==> src/rtl/fir_pkg.sv <==
// rtl/fir_pkg.sv - shared FIR widths, gain shift, warm-up length and saturation limit
package fir_pkg;

    localparam int FIR_IN_W   = 18;
    localparam int FIR_SHIFT  = 8;
    localparam int FIR_OUT_W  = 8;
    // The FIR holds 8 samples in its delay line before the first result is
    // meaningful, so that many leading results are discarded.
    localparam int FIR_WARMUP = 8;
    localparam int FIR_SAT_MAX = (1 << FIR_OUT_W) - 1;

endpackage

==> src/rtl/sync_fifo.sv <==
// rtl/sync_fifo.sv - show-ahead synchronous FIFO with level, full and empty flags
//
// Ports:
//   clk, rst_n_i      clock, asynchronous active-low reset
//   flush_i           synchronous clear, wins over push and pop
//   push_i, data_i    write request and data; refused when full unless a pop
//                     happens in the same cycle
//   pop_i             read request; ignored when empty
//   data_o            head entry; holds the last popped value while empty
//   level_o           occupancy
//   full_o, empty_o   status flags
module sync_fifo #(
    parameter int WIDTH = 8,
    parameter int DEPTH = 8
) (
    input  logic                       clk,
    input  logic                       rst_n_i,
    input  logic                       flush_i,
    input  logic                       push_i,
    input  logic [WIDTH-1:0]           data_i,
    input  logic                       pop_i,
    output logic [WIDTH-1:0]           data_o,
    output logic [$clog2(DEPTH):0]     level_o,
    output logic                       full_o,
    output logic                       empty_o
);

    localparam int PTR_W = $clog2(DEPTH);

    logic [WIDTH-1:0] mem [DEPTH];
    logic [PTR_W-1:0] wr_q, wr_d;
    logic [PTR_W-1:0] rd_q, rd_d;
    logic [PTR_W:0]   cnt_q, cnt_d;
    logic [WIDTH-1:0] hold_q, hold_d;
    logic             do_pop;
    logic             do_push;

    assign empty_o = (cnt_q == '0);
    assign full_o  = (cnt_q == (PTR_W+1)'(DEPTH));
    assign level_o = cnt_q;
    // hold_q keeps the most recently popped value so the output is stable once drained
    assign data_o  = empty_o ? hold_q : mem[rd_q];

    assign do_pop  = pop_i && !empty_o && !flush_i;
    assign do_push = push_i && (!full_o || do_pop) && !flush_i;

    always_comb begin
        wr_d   = wr_q;
        rd_d   = rd_q;
        cnt_d  = cnt_q;
        hold_d = hold_q;
        if (flush_i) begin
            wr_d   = '0;
            rd_d   = '0;
            cnt_d  = '0;
            hold_d = '0;
        end else begin
            if (do_push) begin
                wr_d = wr_q + PTR_W'(1);
            end
            if (do_pop) begin
                rd_d   = rd_q + PTR_W'(1);
                hold_d = mem[rd_q];
            end
            case ({do_push, do_pop})
                2'b10:   cnt_d = cnt_q + (PTR_W+1)'(1);
                2'b01:   cnt_d = cnt_q - (PTR_W+1)'(1);
                default: cnt_d = cnt_q;
            endcase
        end
    end

    always_ff @(posedge clk or negedge rst_n_i) begin
        if (!rst_n_i) begin
            wr_q   <= '0;
            rd_q   <= '0;
            cnt_q  <= '0;
            hold_q <= '0;
        end else begin
            wr_q   <= wr_d;
            rd_q   <= rd_d;
            cnt_q  <= cnt_d;
            hold_q <= hold_d;
        end
    end

    always_ff @(posedge clk) begin
        if (do_push) begin
            mem[wr_q] <= data_i;
        end
    end

endmodule

==> src/rtl/fir_out_decimator.sv <==
// rtl/fir_out_decimator.sv - FIR output rescale, saturate, warm-up discard, decimate and buffer
//
// Ports:
//   clk, reset            clock, asynchronous active-low reset
//   din, din_valid        unsigned FIR result and its strobe
//   flush                 synchronous clear of all state, wins over din_valid
//   dout, dout_valid      FIFO head and not-empty flag
//   dout_ready            consumer accepts dout this cycle
//   level                 FIFO occupancy
//   overflow              sticky: a kept sample was dropped at full FIFO
module fir_out_decimator
    import fir_pkg::*;
#(
    parameter int IN_W   = FIR_IN_W,
    parameter int OUT_W  = FIR_OUT_W,
    parameter int SHIFT  = FIR_SHIFT,
    parameter int DECIM  = 4,
    parameter int WARMUP = FIR_WARMUP,
    parameter int DEPTH  = 8
) (
    input  logic                   clk,
    input  logic                   reset,
    input  logic [IN_W-1:0]        din,
    input  logic                   din_valid,
    input  logic                   flush,
    output logic [OUT_W-1:0]       dout,
    output logic                   dout_valid,
    input  logic                   dout_ready,
    output logic [$clog2(DEPTH):0] level,
    output logic                   overflow
);

    localparam int CNT_W = $clog2(WARMUP + 1);
    localparam int PH_W  = (DECIM > 1) ? $clog2(DECIM) : 1;
    localparam int R_W   = IN_W + 1 - SHIFT;
    localparam logic [IN_W:0]  HALF  = (IN_W+1)'(1) << (SHIFT - 1);
    localparam logic [R_W-1:0] SAT_R = R_W'((1 << OUT_W) - 1);

    logic [CNT_W-1:0] warm_q, warm_d;
    logic [PH_W-1:0]  phase_q, phase_d;
    logic             stage_vld_q, stage_vld_d;
    logic [OUT_W-1:0] stage_data_q, stage_data_d;
    logic             overflow_q, overflow_d;
    logic [R_W-1:0]   rounded;
    logic [OUT_W-1:0] scaled;
    logic             warm_done;
    logic             fifo_full;
    logic             fifo_empty;
    logic             pop_now;

    // One extra bit of headroom so adding the half-LSB cannot wrap.
    assign rounded   = R_W'(({1'b0, din} + HALF) >> SHIFT);
    assign scaled    = (rounded > SAT_R) ? {OUT_W{1'b1}} : rounded[OUT_W-1:0];
    assign warm_done = (warm_q == CNT_W'(WARMUP));

    always_comb begin
        warm_d       = warm_q;
        phase_d      = phase_q;
        stage_vld_d  = 1'b0;
        stage_data_d = stage_data_q;
        if (flush) begin
            warm_d  = '0;
            phase_d = '0;
        end else if (din_valid) begin
            if (!warm_done) begin
                warm_d = warm_q + CNT_W'(1);
            end else begin
                if (phase_q == '0) begin
                    stage_vld_d  = 1'b1;
                    stage_data_d = scaled;
                end
                phase_d = (phase_q == PH_W'(DECIM - 1)) ? '0 : phase_q + PH_W'(1);
            end
        end
    end

    // A staged sample is lost only when the FIFO is full and nothing leaves it this cycle.
    assign pop_now = dout_valid && dout_ready;

    always_comb begin
        overflow_d = overflow_q;
        if (flush) begin
            overflow_d = 1'b0;
        end else if (stage_vld_q && fifo_full && !pop_now) begin
            overflow_d = 1'b1;
        end
    end

    always_ff @(posedge clk or negedge reset) begin
        if (!reset) begin
            warm_q       <= '0;
            phase_q      <= '0;
            stage_vld_q  <= 1'b0;
            stage_data_q <= '0;
            overflow_q   <= 1'b0;
        end else begin
            warm_q       <= warm_d;
            phase_q      <= phase_d;
            stage_vld_q  <= stage_vld_d;
            stage_data_q <= stage_data_d;
            overflow_q   <= overflow_d;
        end
    end

    sync_fifo #(
        .WIDTH (OUT_W),
        .DEPTH (DEPTH)
    ) u_fifo (
        .clk     (clk),
        .rst_n_i (reset),
        .flush_i (flush),
        .push_i  (stage_vld_q),
        .data_i  (stage_data_q),
        .pop_i   (dout_ready),
        .data_o  (dout),
        .level_o (level),
        .full_o  (fifo_full),
        .empty_o (fifo_empty)
    );

    assign dout_valid = !fifo_empty;
    assign overflow   = overflow_q;

endmodule

==> config.mk <==
export PLATFORM = ihp-sg13g2
export DESIGN_NAME = fir_out_decimator
export DESIGN_NICKNAME = d
export VERILOG_FILES = /design/src/rtl/fir_pkg.sv /design/src/rtl/sync_fifo.sv /design/src/rtl/fir_out_decimator.sv
export SDC_FILE = /design/constraint.sdc
export NUM_CORES = 1
export LEC_CHECK = 0
export BUFFER_PORTS_ARGS = -buffer_cell sg13g2_buf_2
export CORE_MARGIN = 20
export CORE_UTILIZATION = 54
export DETAILED_ROUTE_END_ITERATION = 8
export GPL_TIMING_DRIVEN = 0
export PLACE_DENSITY = 0.78
export SYNTH_ARGS = -nofsm -noshare
export SYNTH_HDL_FRONTEND = slang
export SYNTH_SLANG_ARGS = --single-unit
==> constraint.sdc <==
create_clock -name clk -period 1 [get_ports clk]
set_input_delay 0.1 -clock clk [delete_from_list [all_inputs] [get_ports clk]]
set_output_delay 0.1 -clock clk [all_outputs]
set_load 0.005 [all_outputs]
# Word level (Yosys, flattened, before mapping)
# Memory sizes are Yosys's and may differ from the RTL's.
# Cells that the tools add are included.
# op_classes
eq_ne	6
n_reduce_logical	22
add_sub_neg	7
muxes	25
order_cmp	1
bitwise_logic	1
# ops
op	count
$mux W8	4
$add A18 B8 Y19 const B	1
$mux W4	4
$mux W3	4
$gt A11 B8 Y1 const B	1
$reduce_bool A2 Y1	5
$add A4 B1 Y4 const B	2
$eq A4 B4 Y1 const B	2
$mux W1	8
$mux W2	4
$pmux W4 S2	1
$add A3 B1 Y3 const B	2
$logic_and A1 B1 Y1	6
$eq A2 B2 Y1 const B	2
$logic_not A1 Y1	4
$logic_not A4 Y1	1
$reduce_and A2 Y1	2
$reduce_and A4 Y1	1
$sub A4 B1 Y4 const B	1
$reduce_bool A3 Y1	1
$add A2 B1 Y2 const B	1
$eq A2 B1 Y1 const B	1
$logic_not A2 Y1	1
$ne A2 B2 Y1 const B	1
2 further kinds	2
# totals
in_bits	23
word_cells	72
regBits	34
output_inout_bits	14
mem_bits_rw	64
memories	1
# memory_table
name	depth	word_bits	rd	rd_ports_with_merged_regs	wr	line	rtl
u_fifo.mem	8	8	1	0	1	sync_fifo.sv:30	logic [WIDTH-1:0] mem [DEPTH];

# Logic depth before layout (Yosys ltp)
# Gate-level depths: netlist of the first run.
# logic_depth
depth_word	10
mapped_depth	7

# Modules after synthesis
# From an unflattened synthesis of the first run, not the netlist that was laid out.
# unflattened
cells_unflattened	386
area_unflattened_um2	8754.1
# by_module_without_submodules
module	cells_each	area_per_inst_um2	n_inst
sync_fifo	297	7277.5	1
fir_out_decimator	89	1476.6	1

# Worst setup path after synthesis of the first run
# No wires, ideal clock.
# synth_timing
path_kind	reg-to-reg
startpoint	register u_fifo.cnt_q[1], in the netlist u_fifo.level_o[1]
endpoint	register u_fifo.cnt_q[1], in the netlist u_fifo.level_o[1]
n_path_buf	2
setup_slack_ns	-0.055
setup_ns	0.122
t_arrival_ns	0.933
required_time_ns	0.878
path_stages_with_launch	8
cell_sequence	dfrbpq_1 > buf_8 > nor4_2 > inv_2 > and2_1 > buf_2 > a22oi_1 > mux2_1
# synth_between
elab_chain_len	10
word_cells_on_any_way	16
classes_between	2 x add/sub; 3 x eq/ne; 2 x mux; 9 x reduce/logical
# synth_rtl
item	line	rtl
start, declared	sync_fifo.sv:33	logic [PTR_W:0] cnt_q, cnt_d;
start signal, assigned	sync_fifo.sv:82	cnt_q <= cnt_d;
$logic_not A4 Y1	sync_fifo.sv:38	assign empty_o = (cnt_q == '0);
$logic_not A1 Y1	sync_fifo.sv:44	assign do_pop = pop_i && !empty_o && !flush_i;
$logic_and A1 B1 Y1 (2 in series)	sync_fifo.sv:44	
$logic_or A1 B1 Y1	sync_fifo.sv:45	assign do_push = push_i && (!full_o || do_pop) && !flush_i;
$logic_and A1 B1 Y1 (2 in series)	sync_fifo.sv:45	
$eq A2 B1 Y1 or $eq A2 B2 Y1 (tied branches)	sync_fifo.sv:65	case ({do_push, do_pop})
$pmux W4 S2	sync_fifo.sv:65	
$mux W4	sync_fifo.sv:52	if (flush_i) begin
# Parallel ways exist; a longest one is shown, timed or not.
# A chain may end at the register's enable or synchronous reset.

# Worst setup path after layout of the first run
# layout_timing
startpoint	register u_fifo.rd_q[1]
endpoint	output port dout[1]
# layout_between
elab_chain_len	2
# layout_rtl
item	line	rtl
start, declared	sync_fifo.sv:32	logic [PTR_W-1:0] rd_q, rd_d;
start signal, assigned	sync_fifo.sv:81	rd_q <= rd_d;
$mem_v2 Z8 W8	n/a	
$mux W8	sync_fifo.sv:42	assign data_o = empty_o ? hold_q : mem[rd_q];
end, declared	fir_out_decimator.sv:26	output logic [OUT_W-1:0] dout,
# No other way between the ends.

==> summary.txt, run 1 <==
Hold Crit Class -> in2reg
Avg Vias per Cell -> 5.92
Initial core utilization -> 55.4%
Total of warnings raised by yosys -> 1
Relative slew slack -> 89.3%
Post-route DRC -> 0
Placed instance count -> 509
Final HPWL DP -> 11300 um
Crit path arrival time -> 1.37 ns
Top FF cell, synth -> dfrbpq_1
Clock Latency Late Sink -> 0.34 ns
Pleak -> 382 nW
Post-synthesis mux area share -> 24.0%
Finish-stage setup viols -> 98
Pin slew with the least headroom to its limit -> 0.268 ns
Metal2 WL -> 9460 um
WL Metal3 -> 7120 um
Main combinational cell family by area after synthesis -> multiplexers
Routability cong. -> 0.491
Cells after synthesis -> 391
Placed cell area -> 0.00981 sq mm
RSZ-0062 raised after global routing -> yes
Period minus WS final -> 1.47 ns
Max clock buf depth -> 2
Worst EP required -> 0.90 ns
Post-synthesis xor/xnor area fraction -> 2.30%
Number of nets in the layout -> 606
Vias in the first global route -> 3687
H-tree levels -> 4
Status -> finished with violations
Pre-Repair DR Iteration Count -> 4
CTS tree -> built
Setup Skew -> 0.00340 ns
Final worst path period share -> 147%
Tapcells -> 0
Worst setup margin -> -0.473 ns
Routed wire length -> 16800 um
Simple-Gate Fraction of Synth Area -> 10.1%
Final setup TNS -> -22.06 ns
Failing checks -> fanout limit, setup timing
Setup WS pre-CTS -> -0.860 ns
Number of antenna violations at the first check in global routing -> 0
First-pass GRT wire length -> 25400 um
Yosys reg bits -> 98
Critical path startpoint category -> register
# fillers -> 607
DIE AREA -> 0.0282 sq mm
PD cells -> 737 mW/mm^2
Worst Setup Path Type -> reg2out
Die height -> 168 um
Register area -> 0.00482 sq mm
Grt ovf -> 0
Num rows -> 33
Clock sinks -> 98
Final non-filler cell total -> 595
Crit-path max FO -> 3
# port buffers -> 28
Antenna Nets Post-Route -> 0
Vias -> 3524
Peak supply drop -> 0.00902 V
Multi-input logic area -> 0.00365 sq mm
Die X-Extent -> 168 um
Total CTS buffers -> 17
Synthesized area -> 0.00883 sq mm
Proportion of layout cells with a drive suffix above 1 -> 23.0%
Pins over their fanout limit -> 1
I/O Pins -> 37
Largest net degree at the start of global routing -> 17
Max-slew violations -> 0
Synth-to-Final Area Change -> 30.5%
Root buffer cell -> buf_4
Nature of the critical path endpoint -> primary output
Ant. Diodes -> 0
DR WL/cell -> 28.3 um
Post-synthesis sequential area ratio -> 54.4%
Core footprint -> 0.0159 sq mm
Final Hold Viols -> 0
Yosys cell types -> 34
Post-route cell area -> 0.0115 sq mm
Fmax -> 679 MHz
Syn avg cell area -> 22.6 sq um
Metal4 WL post-DR -> 259 um
Compound-gate portion of the synthesized area -> 3.90%
Clock-pin slew on the worst setup and hold paths -> 0.04 ns
Maxcap violations -> 0
Total Routing Usage GR -> 8.05%
Drt initial violations -> 169
metal layers:
layer	vias to the layer above	track usage [%]	share of wire [%]
Metal5	-	0	0
Metal3	60	12.4	42
Metal4	0	0	1.5
Metal2	1654	20.8	56
Metal1	1810	-	-
placed cells by master, fill, tap and decap left out, types with 4 or more instances in the layout:
master,synthesis,layout
buf_8,3,38
nand2_1,8,5
nor2_1,42,40
mux4_1,16,16
buf_1,15,52
nor2b_1,6,6
dfrbpq_1,98,88
xnor2_1,6,6
a21oi_1,13,5
dfrbpq_2,0,10
nand4_1,9,9
buf_2,6,44
xor2_1,8,8
dlygate4sd3_1,0,11
a21oi_2,1,9
buf_4,12,7
and4_1,5,4
inv_1,8,22
nand3_1,10,10
o21ai_1,14,14
mux2_1,83,82
buf_16,0,11
tiehi,1,64
metrics by stage:
stage / total power [mW] / hold WS (ns) / util [%]
global placement: 5.88 / 0.280 / 60.4
finish: 8.49 / 0.0407 / 72.3
floorplan: 5.76 / 0.197 / -
CTS: 8.36 / 0.0218 / 70.5
detailed placement: 5.92 / 0.284 / 61.6
global route: 8.69 / 0.0306 / 72.3
sequential cells by signal, indices dropped and copies added, names as in the netlist:
name / cells
u_fifo.mem: 64
stage_data_q: 8
u_fifo.hold_q: 8
u_fifo.level_o: 4
warm_q: 4
u_fifo.rd_q: 3
u_fifo.wr_q: 3
phase_q: 2
overflow: 1
stage_vld_q: 1
repair_timing:
item                                    CTS  global route
resized for setup                        64            50
setup buffers                            41            20
hold buffers                             11             0
endpoints found under the setup margin   96           108
pin swaps                                24            33
hold endpoints to repair                  9             0
critical path: stages (launching register included):
cell and delay (ns):
dfrbpq_2 0.21, buf_16 0.09, buf_16 0.07, buf_8 0.06
mux4_1 0.22, mux2_2 0.16, mux2_1 0.13, buf_2 0.08
report_power, final:
group          internal [mW]  switching (mW)
sequential              5.37          0.0246
clock                   1.25            1.01
combinational          0.501           0.335
total                   7.12            1.37
worst paths after layout:
check / from / end / slack (ns) / cells after the start
setup / recovery: u_fifo.rd_q[1] / dout[1] / -0.47 / 7
hold reg to reg: overflow / overflow / 0.30 / 2
setup reg to reg: u_fifo.level_o[1] / u_fifo.level_o[1] / -0.28 / 9
max in group asynchronous: reset / stage_data_q[6] / 0.08 / 4
min in group asynchronous: reset / u_fifo.hold_q[5] / 0.35 / 2
hold / removal: din[9] / stage_data_q[1] / 0.04 / 4
cells by family after synthesis:
group	Yosys count
AND/OR/NAND/NOR	98
multiplexers	99
AO/OA/AOI/OAI	35
buffers and inverters	46
flip-flops	98
XOR/XNOR	14
other	1
synth_stat cells (2+ instances only):
master	count	area share, %
nor4_2	2	0.49
nand2b_1	2	0.21
mux4_1	16	6.9
nor2b_2	2	0.29
buf_1	15	1.2
inv_2	2	0.16
xor2_1	8	1.3
o21ai_1	14	1.4
a21oi_1	13	1.3
xnor2_1	6	0.99
and2_1	3	0.31
a22oi_1	3	0.37
buf_8	3	0.80
nand4_1	9	1.1
mux2_1	83	17
nor2b_1	6	0.62
nand3_1	10	1.0
and4_1	5	0.82
nor2_1	42	3.5
buf_4	12	2.0
a21o_1	3	0.43
nor3_1	4	0.41
nand2_1	8	0.66
buf_2	6	0.62
inv_1	8	0.49
dfrbpq_1	98	54
layout make-up:
class,instances,area share (%)
inverters,10,0.535
multi-input cells,246,31.7
flip-flops and latches,98,41.8
clock buffers,17,3.40
tie cells,64,4.03
plain buffers,30,3.57
repair buffers,116,14.3
clock inverters,14,0.661
(Power assumes the default switching activity.)
==> run 2, diff against run 1 <==
Settings changed: REMOVE_ABC_BUFFERS set to 1.
==> run 2 against run 1 <==
  * The flow still finishes with violations (fanout limit, setup timing)
  * Die area unchanged
  * Clock power about the same
  * Register-to-register slack got worse by 0.06 ns
  * Setup slack improved by 0.048 ns
  * Flip-flop and latch count unchanged
  * Cell count down 1.3%
  * Via count rose by 2.3%
  * Count of clock-buffer cells in the layout unchanged
  * Largest power group unchanged
==> summary.txt, run 2 (synthesis results as in run 1) <==
Status -> finished with violations
Failing checks -> fanout limit, setup timing
Total Routing Usage GR -> 8.13%
Clock sinks -> 98
Number of antenna violations at the first check in global routing -> 0
Routed wire length -> 17000 um
Gate power share -> 8.3%
Pin slew with the least headroom to its limit -> 0.387 ns
Period minus WS final -> 1.43 ns
Setup Skew -> 0.00550 ns
Ant. Diodes -> 0
Avg Vias per Cell -> 6.14
Initial core utilization -> 55.4%
Worst setup margin -> -0.425 ns
Routability cong. -> 0.496
Crit path arrival time -> 1.33 ns
Core footprint -> 0.0159 sq mm
Antenna Nets Post-Route -> 0
# port buffers -> 29
Final HPWL DP -> 11000 um
Pins over their fanout limit -> 1
Pleak -> 382 nW
Drt initial violations -> 275
Worst EP required -> 0.90 ns
Critical path startpoint category -> register
Most common cell after layout, fill and taps aside -> dfrbpq_1
Synth-to-Final Area Change -> 27.3%
Slowest-stage cell, CP -> dfrbpq_2
Total net switching power -> 1.35 mW
Crit path from -> u_fifo.rd_q[1]
Finish-stage setup viols -> 91
DIE AREA -> 0.0282 sq mm
Tapcells -> 0
Maxcap violations -> 0
HP Start -> din_valid
Clock Latency Late Sink -> 0.34 ns
Proportion of layout cells with a drive suffix above 1 -> 22.0%
Final Hold Viols -> 0
Slowest Stage Delay on Critical Path -> 0.22 ns
Max reg flops -> 64
Post-route DRC -> 0
Biggest regs -> u_fifo.mem: 64 flops, stage_data_q: 8 flops, u_fifo.hold_q: 8 flops
Final setup TNS -> -23.75 ns
Num rows -> 33
Worst Setup Path Type -> reg2out
RSZ-0062 raised after global routing -> yes
Placed cell area -> 0.00938 sq mm
Clk pwr share -> 27.1%
H-tree levels -> 4
Seq pwr share -> 64.6%
Fmax -> 702 MHz
WL Metal3 -> 7070 um
Nature of the critical path endpoint -> primary output
Cell internal pwr -> 7.02 mW
I/O Pins -> 37
Final worst path period share -> 143%
Final non-filler cell total -> 587
Vias in the first global route -> 3593
Clock-pin slew on the worst setup and hold paths -> 0.04 ns
Switching Fraction -> 16.2%
Launch point of the worst reg-to-reg path -> u_fifo.level_o[0]
DR WL/cell -> 29.0 um
CP Buf/Inv Count -> 3
Die X-Extent -> 168 um
Metal2 WL -> 9040 um
Peak supply drop -> 0.0127 V
Total CTS buffers -> 17
Reg with most FFs -> u_fifo.mem
Crit-path max FO -> 8
CTS tree -> built
Critical path, cell by cell -> buf_16, buf_16, mux4_1, mux2_2, mux2_1, buf_2
Vias -> 3605
Max clock buf depth -> 2
Hold Crit Class -> in2reg
Relative slew slack -> 84.6%
Commonest cells after routing, fill and taps aside -> dfrbpq_1, mux2_1, tiehi
Grt ovf -> 0
Largest net degree at the start of global routing -> 17
PD cells -> 744 mW/mm^2
Number of nets in the layout -> 598
Metal4 WL post-DR -> 922 um
Root buffer cell -> buf_4
Placed instance count -> 479
Pre-Repair DR Iteration Count -> 4
Crit-path leading delay family -> multiplexers
Hold_ws -> 0.0325 ns
Die height -> 168 um
Max-slew violations -> 0
Post-route cell area -> 0.0112 sq mm
First-pass GRT wire length -> 25600 um
Most common cell on crit path -> buf_16
-- run 2: cell count changes in the layout (fill, tap and decap cells not counted), sizes merged --
cell	before	now
dlygate4sd3	11	9
buf	152	146
-- run 2: area by class of cell --
| cell class | count | area [sq um] |
|---|---|---|
| clock buffers | 17 | 392 |
| inverters | 10 | 58.1 |
| multi-input cells | 246 | 3630 |
| flip-flops and latches | 98 | 4820 |
| clock inverters | 14 | 76.2 |
| repair buffers | 138 | 1800 |
| tie cells | 64 | 464 |
| fillers | 674 | 4680 |
-- run 2: power by group through the flow --
stage          combinational [mW]  clock [mW]  sequential, mW
3_5_place_dp                0.414           0            5.46
3_3_place_gp                0.355           0            5.48
4_1_cts                     0.621        2.26            5.40
6_report                    0.694        2.27            5.41
5_1_grt                     0.746        2.41            5.41
2_1_floorplan               0.238           0            5.47
-- run 2: layer usage --
metal | vias up | GRT usage, % | part of all wire [%]
Metal5 | - | 0 | 0
Metal4 | 0 | 0.372 | 5.4
Metal3 | 115 | 12.0 | 42
Metal2 | 1694 | 21.3 | 53
Metal1 | 1796 | - | -
-- run 2: worst paths after layout --
check                              endpoint  slack, ns  cells past startpoint
max in group asynchronous         warm_q[1]       0.07                      4
min in group asynchronous   stage_data_q[6]       0.32                      2
min                               warm_q[1]       0.03                      4
max                                 dout[7]      -0.43                      6
min reg2reg                        overflow       0.30                      2
max reg2reg                u_fifo.mem[7][0]      -0.34                     10
-- run 2: timing repair --
item,CTS,global route
endpoints found under the setup margin,96,107
hold buffers,9,0
cloned,0,0
setup buffers,47,27
endpoints found under the hold margin,6,0
resized for setup,72,37
pin swaps,20,22
-- run 2: worst register-to-register path, delay by kind of cell, from the launching register on --
kind                   cells  stage delay, ns
AO/OA/AOI/OAI              1            0.11
multiplexers               1            0.17
AND/OR/NAND/NOR            2            0.17
buffers and inverters      6            0.54
flip-flops                 1            0.20
-- run 2: metrics by stage --
step                      setup WS [ns]  util [%]  total power, mW
after floorplan                  -0.323         -             5.70
after global placement           -0.693      57.4             5.83
after detailed placement         -0.922      58.9             5.88
after CTS                        -0.426      68.6             8.29
after global routing             -0.495      70.6             8.56
final                            -0.425      70.6             8.37
==> run 3, diff against run 2 <==
Settings changed: CORE_UTILIZATION 54 to 55, PLACE_DENSITY 0.78 to 0.76.
Clock period 1 ns to 1.39 ns, I/O delays scaled along.
==> run 3 against run 2 <==
  * Core utilization is 3.3 points lower
  * Critical endpoint is now dout[3]
  * Non-clock buffer count is 49 lower
  * Sequential share of layout area increased by 3.8 points
  * Largest power group unchanged
  * The flow still finishes with violations (fanout limit, setup timing)
  * Register-to-register slack improved by 0.31 ns
  * First-iteration DRC count is 51% lower
  * Cell area shrank 8.6%
  * Setup slack improved by 0.37 ns
==> summary.txt, run 3 (synthesis results as in run 1) <==
Reg with most FFs -> u_fifo.mem
Most common cell after layout, fill and taps aside -> dfrbpq_1
Worst EP required -> 1.25 ns
CTS tree -> built
Status -> finished with violations
Drt initial violations -> 134
Initial core utilization -> 57.8%
Max-slew violations -> 0
Final Util -> 67.3%
I/O Pins -> 37
Maxcap violations -> 0
# fillers -> 671
WL Metal3 -> 6690 um
Reg2Reg Setup Slack -> -0.03 ns
Peak supply drop -> 0.00592 V
Post-route DRC -> 0
Worst setup endpoint -> dout[3]
Worst Setup Path Type -> reg2out
Finish-stage setup viols -> 9
Root buffer cell -> buf_4
Critical path startpoint category -> register
Ant. Diodes -> 0
Pin slew with the least headroom to its limit -> 0.313 ns
Clock Latency Late Sink -> 0.34 ns
Routed wire length -> 15000 um
Crit path arrival time -> 1.31 ns
Failing checks -> fanout limit, setup timing
Pins over their fanout limit -> 1
Max reg flops -> 64
PD cells -> 568 mW/mm^2
Commonest cells after routing, fill and taps aside -> dfrbpq_1, mux2_1, tiehi
Synth-to-Final Area Change -> 16.4%
H-tree levels -> 4
Proportion of layout cells with a drive suffix above 1 -> 15.1%
Final worst path period share -> 104%
Largest net degree at the start of global routing -> 17
Launch point of the worst reg-to-reg path -> u_fifo.level_o[0]
Nature of the critical path endpoint -> primary output
Crit-path max FO -> 8
R2R depth -> 14
DR WL/cell -> 27.9 um
Total CTS buffers -> 17
Hold Crit Class -> in2reg
Final HPWL DP -> 10500 um
Setup Skew -> 0.00608 ns
DIE AREA -> 0.0278 sq mm
Routability cong. -> 0.516
Pre-Repair DR Iteration Count -> 4
Biggest regs -> u_fifo.mem: 64 flops, stage_data_q: 8 flops, u_fifo.hold_q: 8 flops
Pleak -> 382 nW
Die X-Extent -> 167 um
Crit path from -> u_fifo.rd_q[1]
Post-route cell area -> 0.0103 sq mm
Core footprint -> 0.0153 sq mm
Antenna Nets Post-Route -> 0
RR Endpoint -> u_fifo.level_o[0]
Final non-filler cell total -> 538
Number of antenna violations at the first check in global routing -> 0
Clock-pin slew on the worst setup and hold paths -> 0.04 ns
Register area -> 0.00480 sq mm
Total Routing Usage GR -> 7.44%
Die height -> 167 um
First-pass GRT wire length -> 23400 um
Max clock buf depth -> 2
Hold_ws -> 0.0179 ns
RSZ-0062 raised after global routing -> yes
Num rows -> 32
Final Hold Viols -> 0
Metal2 WL -> 7930 um
# port buffers -> 29
Final setup TNS -> -0.364 ns
Vias in the first global route -> 3436
Fmax -> 690 MHz
Avg Vias per Cell -> 6.05
Tapcells -> 0
Placed instance count -> 481
Hold Path Cell Cnt -> 4
Clock sinks -> 98
Metal4 WL post-DR -> 364 um
Multi-input logic area -> 0.00357 sq mm
Worst setup margin -> -0.0583 ns
Period minus WS final -> 1.45 ns
Relative slew slack -> 87.5%
Placed cell area -> 0.00939 sq mm
Number of nets in the layout -> 549
Vias -> 3255
Grt ovf -> 0
==> run 3: through the flow <==
stage | setup WS [ns] | total power [mW]
after floorplan | 0.0307 | 4.10
after global placement | -0.312 | 4.20
after detailed placement | -0.639 | 4.22
after CTS | -0.105 | 5.85
after global routing | -0.156 | 6.00
final | -0.0583 | 5.84
==> run 3: layer usage <==
| metal | vias to the layer above | share of wire, % | track usage, % |
|---|---|---|---|
| Metal1 | 1697 | - | - |
| Metal2 | 1504 | 53 | 18.4 |
| Metal3 | 54 | 45 | 12.1 |
| Metal4 | 0 | 2.4 | 0 |
| Metal5 | - | 0 | 0 |
==> run 3: repair_timing <==
action                                 in CTS  in global routing
endpoints found under the hold margin       1                  0
pin swaps                                   4                  4
setup buffers                              16                 11
setup endpoints to repair                  75                 45
hold buffers                                1                  0
resized for setup                          24                  6
==> run 3: how the worst min path moves through the flow <==
stage	slack, ns	end	from
2_1_floorplan	0.19	overflow	flush
3_3_place_gp	0.28	overflow	overflow
3_5_place_dp	0.31	overflow	overflow
4_1_cts	0.005	warm_q[0]	din_valid
5_1_grt	0.007	stage_data_q[4]	din[12]
6_report	0.02	warm_q[0]	din_valid
==> run 3: critical path, cell delays in order (launching register included) <==
cell,delay [ns]
dfrbpq_2,0.25
buf_16,0.12
mux4_1,0.23
mux2_1,0.15
mux2_1,0.13
buf_2,0.08
==> run 3: power by group <==
group	internal (mW)	switching (mW)
Sequential	3.86	0.0239
Combinational	0.163	0.173
Clock	0.900	0.719
Total	4.92	0.915
==> run 3: final cells by class <==
type	count	share of cell area [%]
sequential	98	46.7
multi-input combinational	246	34.7
timing repair buffer	89	8.98
tie	64	4.52
clock buffer	17	3.81
clock inverter	14	0.741
inverter	10	0.565
